[src/rtl/mem_port_arbiter_if.sv]
// mem_port_arbiter_if: I-cache, D-cache and memory-side signals of the shared memory port.
interface mem_port_arbiter_if #(
    parameter int ADDR_W = 32,
    parameter int LINE_W = 256
);
    logic              i_read;
    logic [ADDR_W-1:0] i_addr;
    logic [LINE_W-1:0] i_rdata;
    logic              i_resp;
    logic              d_read;
    logic              d_write;
    logic [ADDR_W-1:0] d_addr;
    logic [LINE_W-1:0] d_wdata;
    logic [LINE_W-1:0] d_rdata;
    logic              d_resp;
    logic              mem_read;
    logic              mem_write;
    logic [ADDR_W-1:0] mem_addr;
    logic [LINE_W-1:0] mem_wdata;
    logic [LINE_W-1:0] mem_rdata;
    logic              mem_resp;

    modport master (
        output i_read, i_addr, d_read, d_write, d_addr, d_wdata, mem_rdata, mem_resp,
        input  i_rdata, i_resp, d_rdata, d_resp, mem_read, mem_write, mem_addr, mem_wdata
    );

    modport slave (
        input  i_read, i_addr, d_read, d_write, d_addr, d_wdata, mem_rdata, mem_resp,
        output i_rdata, i_resp, d_rdata, d_resp, mem_read, mem_write, mem_addr, mem_wdata
    );
endinterface

[src/rtl/mem_port_arbiter.sv]
// mem_port_arbiter: round-robin sharing of one memory port between I-cache and D-cache.
module mem_port_arbiter #(
    parameter int ADDR_W = 32,
    parameter int LINE_W = 256
) (
    input logic clk,
    input logic rst,
    mem_port_arbiter_if.slave bus
);
    typedef enum logic [1:0] {IDLE, GRANT_I, GRANT_D} state_t;

    state_t            state, state_n;
    logic              last_d;
    logic              d_req, pick_d;
    logic              d_read_l, d_write_l;
    logic [ADDR_W-1:0] addr_q;
    logic [LINE_W-1:0] wdata_q;

    assign d_req  = bus.d_read | bus.d_write;
    // On a tie the side that did not win last time gets the port.
    assign pick_d = d_req & (~bus.i_read | ~last_d);

    assign bus.mem_addr  = addr_q;
    assign bus.mem_wdata = wdata_q;
    assign bus.i_rdata   = bus.mem_rdata;
    assign bus.d_rdata   = bus.mem_rdata;

    always_comb begin
        state_n       = state;
        bus.mem_read  = 1'b0;
        bus.mem_write = 1'b0;
        bus.i_resp    = 1'b0;
        bus.d_resp    = 1'b0;
        if (state == IDLE)
            state_n = (bus.i_read | d_req) ? (pick_d ? GRANT_D : GRANT_I) : IDLE;
        else if (bus.mem_resp)
            state_n = IDLE;
        bus.mem_read  = (state == GRANT_I) || (state == GRANT_D && d_read_l);
        bus.mem_write = (state == GRANT_D) && d_write_l;
        bus.i_resp    = (state == GRANT_I) && bus.mem_resp;
        bus.d_resp    = (state == GRANT_D) && bus.mem_resp;
    end

    always_ff @(posedge clk) begin
        if (rst) begin
            state     <= IDLE;
            last_d    <= 1'b1;
            addr_q    <= '0;
            wdata_q   <= '0;
            d_read_l  <= 1'b0;
            d_write_l <= 1'b0;
        end else begin
            state <= state_n;
            if (state == IDLE && state_n != IDLE) begin
                last_d    <= pick_d;
                addr_q    <= pick_d ? bus.d_addr : bus.i_addr;
                // Simultaneous d_read and d_write is resolved as a write.
                d_write_l <= pick_d & bus.d_write;
                d_read_l  <= pick_d & bus.d_read & ~bus.d_write;
                if (pick_d & bus.d_write)
                    wdata_q <= bus.d_wdata;
            end
        end
    end
endmodule
[src/flat_wrapper.sv]
// flat-port wrapper written by rule: the top's interface ports become plain ports
module mem_port_arbiter_flat 
#(
    parameter int ADDR_W = 32,
    parameter int LINE_W = 256
)
  (clk, rst, bus_i_read, bus_i_addr, bus_d_read, bus_d_write, bus_d_addr, bus_d_wdata, bus_mem_rdata, bus_mem_resp, bus_i_rdata, bus_i_resp, bus_d_rdata, bus_d_resp, bus_mem_read, bus_mem_write, bus_mem_addr, bus_mem_wdata);
  mem_port_arbiter_if #(.ADDR_W(ADDR_W), .LINE_W(LINE_W)) bus_i ();
  input logic clk;
  input logic rst;
  input wire logic [$bits(bus_i.i_read)-1:0] bus_i_read;
  input wire logic [$bits(bus_i.i_addr)-1:0] bus_i_addr;
  input wire logic [$bits(bus_i.d_read)-1:0] bus_d_read;
  input wire logic [$bits(bus_i.d_write)-1:0] bus_d_write;
  input wire logic [$bits(bus_i.d_addr)-1:0] bus_d_addr;
  input wire logic [$bits(bus_i.d_wdata)-1:0] bus_d_wdata;
  input wire logic [$bits(bus_i.mem_rdata)-1:0] bus_mem_rdata;
  input wire logic [$bits(bus_i.mem_resp)-1:0] bus_mem_resp;
  output wire logic [$bits(bus_i.i_rdata)-1:0] bus_i_rdata;
  output wire logic [$bits(bus_i.i_resp)-1:0] bus_i_resp;
  output wire logic [$bits(bus_i.d_rdata)-1:0] bus_d_rdata;
  output wire logic [$bits(bus_i.d_resp)-1:0] bus_d_resp;
  output wire logic [$bits(bus_i.mem_read)-1:0] bus_mem_read;
  output wire logic [$bits(bus_i.mem_write)-1:0] bus_mem_write;
  output wire logic [$bits(bus_i.mem_addr)-1:0] bus_mem_addr;
  output wire logic [$bits(bus_i.mem_wdata)-1:0] bus_mem_wdata;
  assign bus_i.i_read = bus_i_read;
  assign bus_i.i_addr = bus_i_addr;
  assign bus_i.d_read = bus_d_read;
  assign bus_i.d_write = bus_d_write;
  assign bus_i.d_addr = bus_d_addr;
  assign bus_i.d_wdata = bus_d_wdata;
  assign bus_i.mem_rdata = bus_mem_rdata;
  assign bus_i.mem_resp = bus_mem_resp;
  assign bus_i_rdata = bus_i.i_rdata;
  assign bus_i_resp = bus_i.i_resp;
  assign bus_d_rdata = bus_i.d_rdata;
  assign bus_d_resp = bus_i.d_resp;
  assign bus_mem_read = bus_i.mem_read;
  assign bus_mem_write = bus_i.mem_write;
  assign bus_mem_addr = bus_i.mem_addr;
  assign bus_mem_wdata = bus_i.mem_wdata;
  mem_port_arbiter #(.ADDR_W(ADDR_W), .LINE_W(LINE_W)) u_core (.clk(clk), .rst(rst), .bus(bus_i));
endmodule
[config.mk]
export PLATFORM = asap7
export DESIGN_NAME = mem_port_arbiter_flat
export DESIGN_NICKNAME = d
export VERILOG_FILES = /design/src/rtl/mem_port_arbiter_if.sv /design/src/rtl/mem_port_arbiter.sv /design/src/flat_wrapper.sv
export SDC_FILE = /design/constraint.sdc
export NUM_CORES = 1
export LEC_CHECK = 0
export ABC_AREA = 1
export BUFFER_PORTS_ARGS = -buffer_cell BUFx2_ASAP7_75t_R
export CAP_MARGIN = 20
export CORE_AREA = 1 1 46.3 46.5
export CORNER = TC
export DETAILED_ROUTE_END_ITERATION = 12
export DIE_AREA = 0 0 47.3 47.5
export PLACE_DENSITY = 0.34
export RECOVER_POWER = 25
export SYNTH_ARGS = -nofsm -noshare
export SYNTH_HDL_FRONTEND = slang
export SYNTH_SLANG_ARGS = --single-unit
[constraint.sdc]
# times in ps, capacitances in fF
create_clock -name clk -period 520 [get_ports clk]
set_input_delay 104 -clock clk [delete_from_list [all_inputs] [get_ports clk]]
set_output_delay 104 -clock clk [all_outputs]
set_load 0.5 [all_outputs]
==> summary.md, run 1 <==
| Metric | Value |
|---|---|
| Outcome | `finished, final reports clean` |
| Final setup fails | `0` |
| Worst path most repeated cell | `AOI21x1` |
| Sequential area share after synthesis | `0.3193` |
| Clock Tree Buf Depth | `3` |
| Synth top area cells | `DFFHQNx1, BUFx2, NAND3x1, OAI21x1, AOI21x1` |
| M2 Wirelength | `4317 um` |
| DRC Markers | `0` |
| Row count | `168` |
| I/O Buffers | `617` |
| VDD IR max | `2.660 mV` |
| RSZ-0062 raised after global routing | `no` |
| Hold buffer count at CTS | `0` |
| Slowest CP cell | `DFFHQNx1` |
| Commonest register cell after synthesis | `DFFHQNx1` |
| Final Power | `2.298 mW` |
| Total gr overflow | `0` |
| CP cell instances | `NAND2x1 > INVx1 > AOI21x1 > AOI21x1 > BUFx3 > BUFx10 > NAND3x1 > AOI21x1` |
| Largest net degree at the start of global routing | `74` |
| Post-synth cell types | `22` |
| Via Count | `18517` |
| M4 WL | `1914 um` |
| Initial Util | `0.1303` |
| Worst Path Max Fanout | `39` |
| Total wire length | `11310 um` |
| Warnings from Yosys | `1` |
| Fmax | `2.501 GHz` |
| Crit path buf inv count | `3` |
| Global-route wire length before repair | `14650 um` |
| Cell Area, Placed | `282.2 um^2` |
| I/O pin cnt | `1386` |
| # diodes | `0` |
| Post-CTS Resized | `0` |
| Required @ worst endpoint | `596 ps` |
| Startpoint Class | `flop` |
| Hold Path Depth | `3` |
| Actual slew at the worst max-slew pin | `203.2 ps` |
| R2R Path Start | `u_core.state[1]` |
| Cell family with most CP delay | `buffers and inverters` |
| Most common cell after layout, fill and taps aside | `BUFx2` |
| Yosys top cell area share | `0.3193` |
| Max_slew headroom | `0.3651` |
| #FFs+latches synth | `293` |
| Max H-tree Level | `1` |
| Clock skew | `8.157 ps` |
| Routed len/inst | `4.189 um` |
| Hold wc startpoint | `bus_d_wdata[82]` |
| Die W | `47.30 um` |
| Pleak | `254.1 nW` |
| Tcrit/Tclk final | `0.7689` |
| Slew Limit Fails | `0` |
| Antenna Nets Post-Route | `0` |
| Synth async-reset ratio | `0` |
| Sink Count | `293` |
| Worst setup EP type | `flop` |
| Cts bufs inserted | `23` |
| Nets@finish | `2845` |
| M3 wire len | `3984 um` |
| Die H | `47.50 um` |
| DRT Pass-1 Iters | `4` |
| Share of layout cells above drive strength 1 | `0.3342` |
| Root Buffer | `BUFx16f` |
| Hold Vio Cnt, Final | `0` |
| TNS Setup | `0 ps` |
| Critical Path Stages | `8` |
| Most frequent cells in the layout | `BUFx2, INVx1, DFFHQNx1` |
| Mapped Nets | `2808` |
| Power density over the cells | `7788 nW/um^2` |
| WP data arrival | `475 ps` |
| Vias in the first global route | `16878` |
| Setup crit start | `u_core.state[1]` |
| Setup CP Type | `flop to flop` |
| Tmin final | `399.9 ps` |
| Hold crit path type | `input pin to flop` |
| Clk slew on worst S/H paths | `21 ps` |
| Final Wtd Congestion | `0.5476` |
| Detailed Place HPWL | `9100 um` |
| Reg2reg path depth | `8` |
| GRT Overall Usage | `0.05782` |
| Total Die Area | `2247 um^2` |
| Initial DRC Count | `185` |
| Syn Inst Count | `2226` |
| Yosys top cell by area | `DFFHQNx1` |
| Delay of the slowest cell on the worst path | `69 ps` |
| Max cap viols | `0` |
| Worst skew pair latency | `86 ps` |
| Via density | `6.856` |
| Core area | `2053 um^2` |
| Area Growth Syn to Fin | `10.30%` |
| Post-CTS setup buffers | `0` |
| Syn_area_per_cell | `0.1202 um^2` |
| Mapped cell area | `267.5 um^2` |
| CTS tree | `done` |
| Final Instance Area | `295.1 um^2` |
## metal layers
| metal | track usage | share of wire |
|---|---|---|
| M7 | 0 | 0.000088 |
| M6 | 0.01871 | 0.032 |
| M5 | 0.01931 | 0.065 |
| M4 | 0.05073 | 0.17 |
| M3 | 0.08771 | 0.35 |
| M2 | 0.1218 | 0.38 |
## cell families after synthesis
family                 synth area share
and+or+nand+nor                  0.1920
DFF                              0.3193
buffers and inverters            0.2390
AOI/OAI and AO/OA                0.2496
## final cells by class
class / count / area, um^2
flip-flops and latches: 293 / 85.44
clock buffers: 33 / 11.33
fillers: 8231 / 1758
clock inverters: 9 / 1.648
well taps: 421 / 12.28
repair buffers: 683 / 53.07
multi-input cells: 961 / 118.1
inverters: 301 / 13.22
## metrics by stage
stage	worst slack (ps)	utilization	hold WS [ps]	cells
final	120.1	0.1438	38.73	2701
after global placement	109.9	0.1375	62.80	2659
after floorplan	208.4	-	62.47	2226
after detailed placement	108.8	0.1375	63.05	2659
after global routing	99.27	0.1438	30.71	2701
after CTS	127.2	0.1438	20.62	2701
## power by group
part	switching [mW]	internal, mW
Clock	0.308	0.495
Sequential	0.0215	0.771
Combinational	0.477	0.225
## tightest hold or removal path: stages
cell and delay (ps):
BUFx2 16, NAND3x1 15, AOI21x1 10
## sequential cells by signal (all words and copies together) (netlist names)
| name | flops |
|---|---|
| u_core.state | 2 |
| u_core.bus.mem_addr | 32 |
| u_core.last_d | 1 |
| u_core.d_read_l | 1 |
| u_core.d_write_l | 1 |
| u_core.bus.mem_wdata | 256 |
## worst paths after layout
kind	end	slack, ps
max reg2reg	u_core.bus.mem_wdata[95]	120
min	u_core.bus.mem_wdata[82]	39
max	u_core.bus.mem_wdata[95]	120
min reg2reg	u_core.bus.mem_wdata[150]	63
## synth_stat cells (10+ instances only)
library cell,instances
AOI21x1,260
OAI21x1,261
INVx1,299
NOR2x1,73
AND2x2,32
BUFx4f,10
DFFHQNx1,293
AO21x1,66
BUFx3,46
BUFx4,15
NAND3x1,256
BUFx2,595
No activity file was read; power rests on OpenSTA's default activity.
==> inputs of run 2 (changes only) <==
==> constraint.sdc (replaced) <==
# times in ps, capacitances in fF
create_clock -name clk -period 400 [get_ports clk]
set_input_delay 80 -clock clk [delete_from_list [all_inputs] [get_ports clk]]
set_output_delay 80 -clock clk [all_outputs]
set_load 0.5 [all_outputs]
==> summary.md, run 2 (synthesized netlist as in run 1, its figures left out) <==
| Metric | Value |
|---|---|
| Outcome | `finished, final reports clean` |
| Via density | `6.705 (-2.2%)` |
| Hold Path Sink | `u_core.bus.mem_wdata[166]` |
| Pleak | `264.8 nW (+4.2%)` |
| Actual slew at the worst max-slew pin | `183.8 ps (-19.35 ps)` |
| Largest net degree at the start of global routing | `49 (-34%)` |
| Hold crit path type | `input pin to flop` |
| Most common cell after layout, fill and taps aside | `BUFx2` |
| Sink Count | `293 (unchanged)` |
| Global-route wire length before repair | `14760 um (+0.76%)` |
| WP data arrival | `435 ps (-40 ps)` |
| Final setup fails | `0 (unchanged)` |
| Routed len/inst | `4.030 um (-3.8%)` |
| CP cell instances | `NAND2x2 > INVx2 > NAND2x1 > OAI21x1 > OAI21x1 > BUFx6f > BUFx6f > BUFx10 > OAI21x1 > AOI21x1` |
| Tmin final | `366.5 ps (-33.39 ps)` |
| I/O pin cnt | `1386 (unchanged)` |
| Worst path most repeated cell | `OAI21x1` |
| Final Power | `3.037 mW (+32%)` |
| Row count | `168 (unchanged)` |
| Required @ worst endpoint | `469 ps (-127 ps)` |
| Max reg flops | `256 (unchanged)` |
| Reg2reg path depth | `10 (+2)` |
| Slew Limit Fails | `0 (unchanged)` |
| Clk slew on worst S/H paths | `15 ps (-6 ps)` |
| Initial DRC Count | `212 (+15%)` |
| Antenna Nets Post-Route | `0 (unchanged)` |
| Nets@finish | `2962 (+4.1%)` |
| Hold Vio Cnt, Final | `0 (unchanged)` |
| I/O Buffers | `617 (unchanged)` |
| Crit Reg-Reg Endpoint | `u_core.bus.mem_wdata[29]` |
| Max_slew headroom | `0.4255 (+0.06046)` |
| DRC Markers | `0 (unchanged)` |
| Clock skew | `12.30 ps (+4.147 ps)` |
| Hold wc startpoint | `bus_d_wdata[166]` |
| RSZ-0062 raised after global routing | `no` |
| Die W | `47.30 um (unchanged)` |
| Fmax | `2.729 GHz (+9.1%)` |
| DRT Pass-1 Iters | `4 (unchanged)` |
| GRT Overall Usage | `0.05812 (+0.0003040)` |
| Register area | `85.44 um^2 (unchanged)` |
| Most frequent cells in the layout | `BUFx2, INVx1, DFFHQNx1` |
| Detailed Place HPWL | `9233 um (+1.5%)` |
| Worst skew pair latency | `89 ps (+2 ps)` |
| Setup CP Type | `flop to flop` |
| Vias in the first global route | `17451 (+3.4%)` |
| Startpoint Class | `flop` |
| Total Die Area | `2247 um^2 (unchanged)` |
| TNS Setup | `0 ps (unchanged)` |
| Crit path buf inv count | `4 (+1)` |
| Tcrit/Tclk final | `0.9161 (+0.1472)` |
| R2R Setup Slk | `34 ps (-87 ps)` |
| Clock Tree Buf Depth | `3 (unchanged)` |
| Final Wtd Congestion | `0.5416 (-1.1%)` |
| Fill count | `8318 (+1.1%)` |
| Initial Util | `0.1303 (unchanged)` |
| Final core occ | `0.1483 (+0.004568)` |
| Hold Path Depth | `3 (unchanged)` |
| Die H | `47.50 um (unchanged)` |
| CTS tree | `done` |
| VDD IR max | `3.325 mV (+25%)` |
| Multi-input logic area | `118.2 um^2 (about the same)` |
| Power density over the cells | `9974 nW/um^2 (+28%)` |
| Total wire length | `11350 um (+0.27%)` |
| Area Growth Syn to Fin | `13.80%` |
| Worst Path Max Fanout | `32 (-18%)` |
| Via Count | `18874 (+1.9%)` |
| Worst setup EP type | `flop` |
| Cts bufs inserted | `23 (unchanged)` |
| R2R Path Start | `u_core.state[0]` |
| Share of layout cells above drive strength 1 | `0.3668 (+0.03254)` |
| Max H-tree Level | `1 (unchanged)` |
| Total gr overflow | `0 (unchanged)` |
| Root Buffer | `BUFx16f` |
| Delay of the slowest cell on the worst path | `77 ps (+8 ps)` |
| Cell family with most CP delay | `buffers and inverters` |
| Post-CTS setup buffers | `0 (unchanged)` |
| # diodes | `0 (unchanged)` |
| Max cap viols | `0 (unchanged)` |
| Core area | `2053 um^2 (unchanged)` |
| Slowest CP cell | `DFFHQNx1` |
-- run 2: cell count changes in the layout (fill, tap and decap cells not counted), sizes merged --
cell     previous run  this run
BUF               716       837
INV               307       302
CKINVDC             3         1
-- run 2: cell type report --
class,instances,share of cell area
Timing Repair Buffer,800,0.2066
Clock inverter,2,0.001389
Tap cell,421,0.04032
Clock buffer,37,0.03946
Sequential cell,293,0.2806
Multi-Input combinational cell,961,0.3881
Inverter,301,0.04348
-- run 2: worst min-delay path: cells and delay by family --
kind	cells	cell delay, ps
AOI/OAI and AO/OA	1	10
buffers and inverters	1	16
and+or+nand+nor	1	14
-- run 2: worst max path at each step --
stage / from / end / slack [ps] / cells past startpoint
final: u_core.state[0] / u_core.bus.mem_wdata[29] / 34 / 10
after floorplan: bus_i_read / u_core.bus.mem_wdata[130] / 112 / 10
after global placement: bus_i_read / u_core.bus.mem_wdata[99] / 21 / 10
after CTS: u_core.state[1] / bus_mem_read / 26 / 4
after global routing: u_core.state[0] / u_core.bus.mem_wdata[29] / 14 / 10
after detailed placement: bus_i_read / u_core.bus.mem_wdata[104] / 23 / 10
-- run 2: metrics by stage --
| step | cell area [um^2] | hold slack [ps] | cells | setup slack [ps] |
|---|---|---|---|---|
| CTS | 304.5 | 0.07357 | 2815 | 26.38 |
| global route | 304.5 | 9.686 | 2815 | 14.09 |
| floorplan | 267.5 | 62.47 | 2226 | 112.4 |
| global placement | 285.4 | 63.03 | 2685 | 21.20 |
| finish | 304.5 | 20.80 | 2815 | 33.54 |
| detailed placement | 285.4 | 63.29 | 2685 | 23.35 |
-- run 2: timing repair --
item | CTS | global route
endpoints found under the hold margin | 90 | 0
resized for setup | 0 | 0
hold buffers | 91 | 0
-- run 2: layer usage --
| layer | part of all wire | vias up | wire length [um] | track usage |
|---|---|---|---|---|
| M7 | 0.00018 | - | 2 | 0 |
| M6 | 0.030 | 16 | 338 | 0.01758 |
| M5 | 0.066 | 429 | 744 | 0.02007 |
| M4 | 0.16 | 760 | 1839 | 0.04853 |
| M3 | 0.36 | 1121 | 4039 | 0.08899 |
| M2 | 0.39 | 9671 | 4381 | 0.1238 |
| M1 | - | 6877 | - | - |
-- run 2: power by group --
part / leakage, nW / internal, mW / total [mW] / switching (mW)
sequential: 64.9 / 1.00 / 1.03 / 0.0285
clock: 19.4 / 0.664 / 1.04 / 0.378
combinational: 180 / 0.331 / 0.963 / 0.631
==> inputs of run 3 (changes only) <==
--- a/config.mk
+++ b/config.mk
@@ -6,12 +6,12 @@
 export NUM_CORES = 1
 export LEC_CHECK = 0
 export ABC_AREA = 1
-export BUFFER_PORTS_ARGS = -buffer_cell BUFx2_ASAP7_75t_R
+export BUFFER_PORTS_ARGS = -buffer_cell BUFx4_ASAP7_75t_R
 export CAP_MARGIN = 20
-export CORE_AREA = 1 1 46.3 46.5
+export CORE_AREA = 1 1 46.5 46.7
 export CORNER = TC
 export DETAILED_ROUTE_END_ITERATION = 12
-export DIE_AREA = 0 0 47.3 47.5
+export DIE_AREA = 0 0 47.5 47.7
 export PLACE_DENSITY = 0.34
 export RECOVER_POWER = 25
 export SYNTH_ARGS = -nofsm -noshare
==> summary.md, run 3 (synthesized netlist as in run 1, its figures left out) <==
| Metric | Value |
|---|---|
| Total Die Area | `2266 um^2 (+0.85%)` |
| CP cell instances | `NAND2x2 > NOR2x1 > AOI21x1 > AOI21x1 > BUFx24 > BUFx3 > NAND3x1 > AOI21x1` |
| Total wire length | `11430 um (+0.71%)` |
| Die W | `47.50 um (+0.42%)` |
| Vias in the first global route | `17313 (-0.79%)` |
| Clock skew | `7.024 ps (-5.281 ps)` |
| Fmax | `2.671 GHz (-2.1%)` |
| Final core occ | `0.1544 (+0.006089)` |
| I/O Buffers | `617 (unchanged)` |
| Cts bufs inserted | `22 (-4.3%)` |
| Fill count | `8274 (-0.53%)` |
| Startpoint Class | `flop` |
| Slowest CP cell | `DFFHQNx1` |
| R2R Path Start | `u_core.state[0]` |
| Actual slew at the worst max-slew pin | `183.5 ps (-0.3298 ps)` |
| Setup CP Type | `flop to flop` |
| Via density | `6.753 (+0.72%)` |
| RSZ-0062 raised after global routing | `yes` |
| Worst path most repeated cell | `AOI21x1` |
| VDD IR max | `3.736 mV (+12%)` |
| Outcome | `finished, final reports clean` |
| Row count | `168 (unchanged)` |
| Slew Limit Fails | `0 (unchanged)` |
| Worst skew pair latency | `83 ps (-6 ps)` |
| Max cap viols | `0 (unchanged)` |
| Initial DRC Count | `216 (+1.9%)` |
| Pleak | `302.8 nW (+14%)` |
| Final setup fails | `0 (unchanged)` |
| I/O pin cnt | `1386 (unchanged)` |
| Area Growth Syn to Fin | `19.04%` |
| CTS tree | `done` |
| Worst hold slack | `24.72 ps (+3.918 ps)` |
| Nets@finish | `2916 (-1.6%)` |
| Worst setup EP type | `flop` |
| Tcrit/Tclk final | `0.9359 (+0.01971)` |
| Largest net degree at the start of global routing | `46 (-6.1%)` |
| Clk slew on worst S/H paths | `16 ps (about the same)` |
| Core area | `2062 um^2 (+0.48%)` |
| Power density over the cells | `9669 nW/um^2 (-3.1%)` |
| Worst Path Max Fanout | `45 (+41%)` |
| Detailed Place HPWL | `9259 um (+0.29%)` |
| Clock Tree Buf Depth | `3 (unchanged)` |
| Required @ worst endpoint | `473 ps (+4 ps)` |
| Cell family with most CP delay | `buffers and inverters` |
| WP data arrival | `447 ps (+12 ps)` |
| Final Wtd Congestion | `0.5474 (+1.1%)` |
| Routed len/inst | `4.126 um (+2.4%)` |
| GRT Overall Usage | `0.05807 (about the same)` |
| Antenna Nets Post-Route | `0 (unchanged)` |
| Crit path buf inv count | `2 (-2)` |
| Root Buffer | `BUFx16f` |
| Initial Util | `0.1297 (-0.0006192)` |
| Total gr overflow | `0 (unchanged)` |
| Most common cell after layout, fill and taps aside | `BUFx4` |
| Hold Vio Cnt, Final | `0 (unchanged)` |
| Most frequent cells in the layout | `BUFx4, INVx1, DFFHQNx1` |
| Global-route wire length before repair | `14860 um (+0.71%)` |
| Max_slew headroom | `0.4266 (+0.001030)` |
| Tmin final | `374.3 ps (+7.885 ps)` |
| Setup crit start | `u_core.state[0]` |
| DRC Markers | `0 (unchanged)` |
| Sink Count | `293 (unchanged)` |
| Via Count | `18700 (-0.92%)` |
| Share of layout cells above drive strength 1 | `0.3543 (-0.01241)` |
| # diodes | `0 (unchanged)` |
| Max H-tree Level | `1 (unchanged)` |
| Delay of the slowest cell on the worst path | `76 ps (about the same)` |
| Die H | `47.70 um (+0.42%)` |
| Max reg flops | `256 (unchanged)` |
| DRT Pass-1 Iters | `6 (+2)` |
| Hold wc startpoint | `bus_d_wdata[28]` |
| Hold crit path type | `input pin to flop` |
## run 3: changes by cell type in the layout (fill, tap and decap cells not counted), sizes merged
cell / delta
CKINVDC: -1
BUF: -47
INV: +2
## run 3: worst min-delay path, delay by kind of cell
kind                   cells  cell delay, ps
and+or+nand+nor            1              15
AOI/OAI and AO/OA          1              10
buffers and inverters      1              23
## run 3: layer usage
metal	track usage	up-vias	wire length (um)
M5	0.02335	428	887
M3	0.08605	1023	3932
M2	0.1285	9627	4616
M1	-	6785	-
M6	0.01856	26	368
M4	0.04267	811	1616
M7	0	-	3
## run 3: through the flow
stage / cell area (um^2) / TNS [ps] / power, mW / worst slack [ps] / std cells
after floorplan: 267.5 / 0 / 1.813 / 112.4 / 2226
after global placement: 303.2 / 0 / 2.123 / 20.00 / 2685
after detailed placement: 303.2 / 0 / 2.120 / 42.32 / 2685
after CTS: 318.4 / 0 / 3.144 / 54.04 / 2769
after global routing: 318.5 / -0.9694 / 3.214 / -0.7347 / 2769
final: 318.5 / 0 / 3.079 / 25.66 / 2769
## run 3: final cells by class
| cell class | count | area (um^2) | share of cell area |
|---|---|---|---|
| Inverter | 301 | 13.24 | 0.04157 |
| Clock buffer | 35 | 11.52 | 0.03617 |
| Timing Repair Buffer | 755 | 77.59 | 0.2436 |
| Tap cell | 421 | 12.28 | 0.03855 |
| Clock inverter | 3 | 0.2479 | 0.0007782 |
| Multi-Input combinational cell | 961 | 118.2 | 0.3710 |
| Sequential cell | 293 | 85.44 | 0.2683 |
## run 3: worst paths after layout
path | end | slack, ps | cells after the start
worst max-delay path | u_core.bus.mem_wdata[171] | 26 | 8
worst min-delay path | u_core.bus.mem_wdata[28] | 25 | 3
worst max register to register | u_core.bus.mem_wdata[171] | 26 | 8
worst min register to register | u_core.bus.mem_wdata[33] | 63 | 3
## run 3: what timing repair did
action,CTS,global route
hold endpoints to repair,46,0
setup buffers,0,0
gates resized for setup,0,4
endpoints found under the setup margin,0,18
hold buffers,46,0
## run 3: where the power goes
group          leakage (nW)  internal (mW)  total, mW  switching (mW)
Combinational           219          0.405       1.04           0.633
Clock                  18.6          0.638       1.01           0.371
Sequential             64.9           1.00       1.03          0.0294
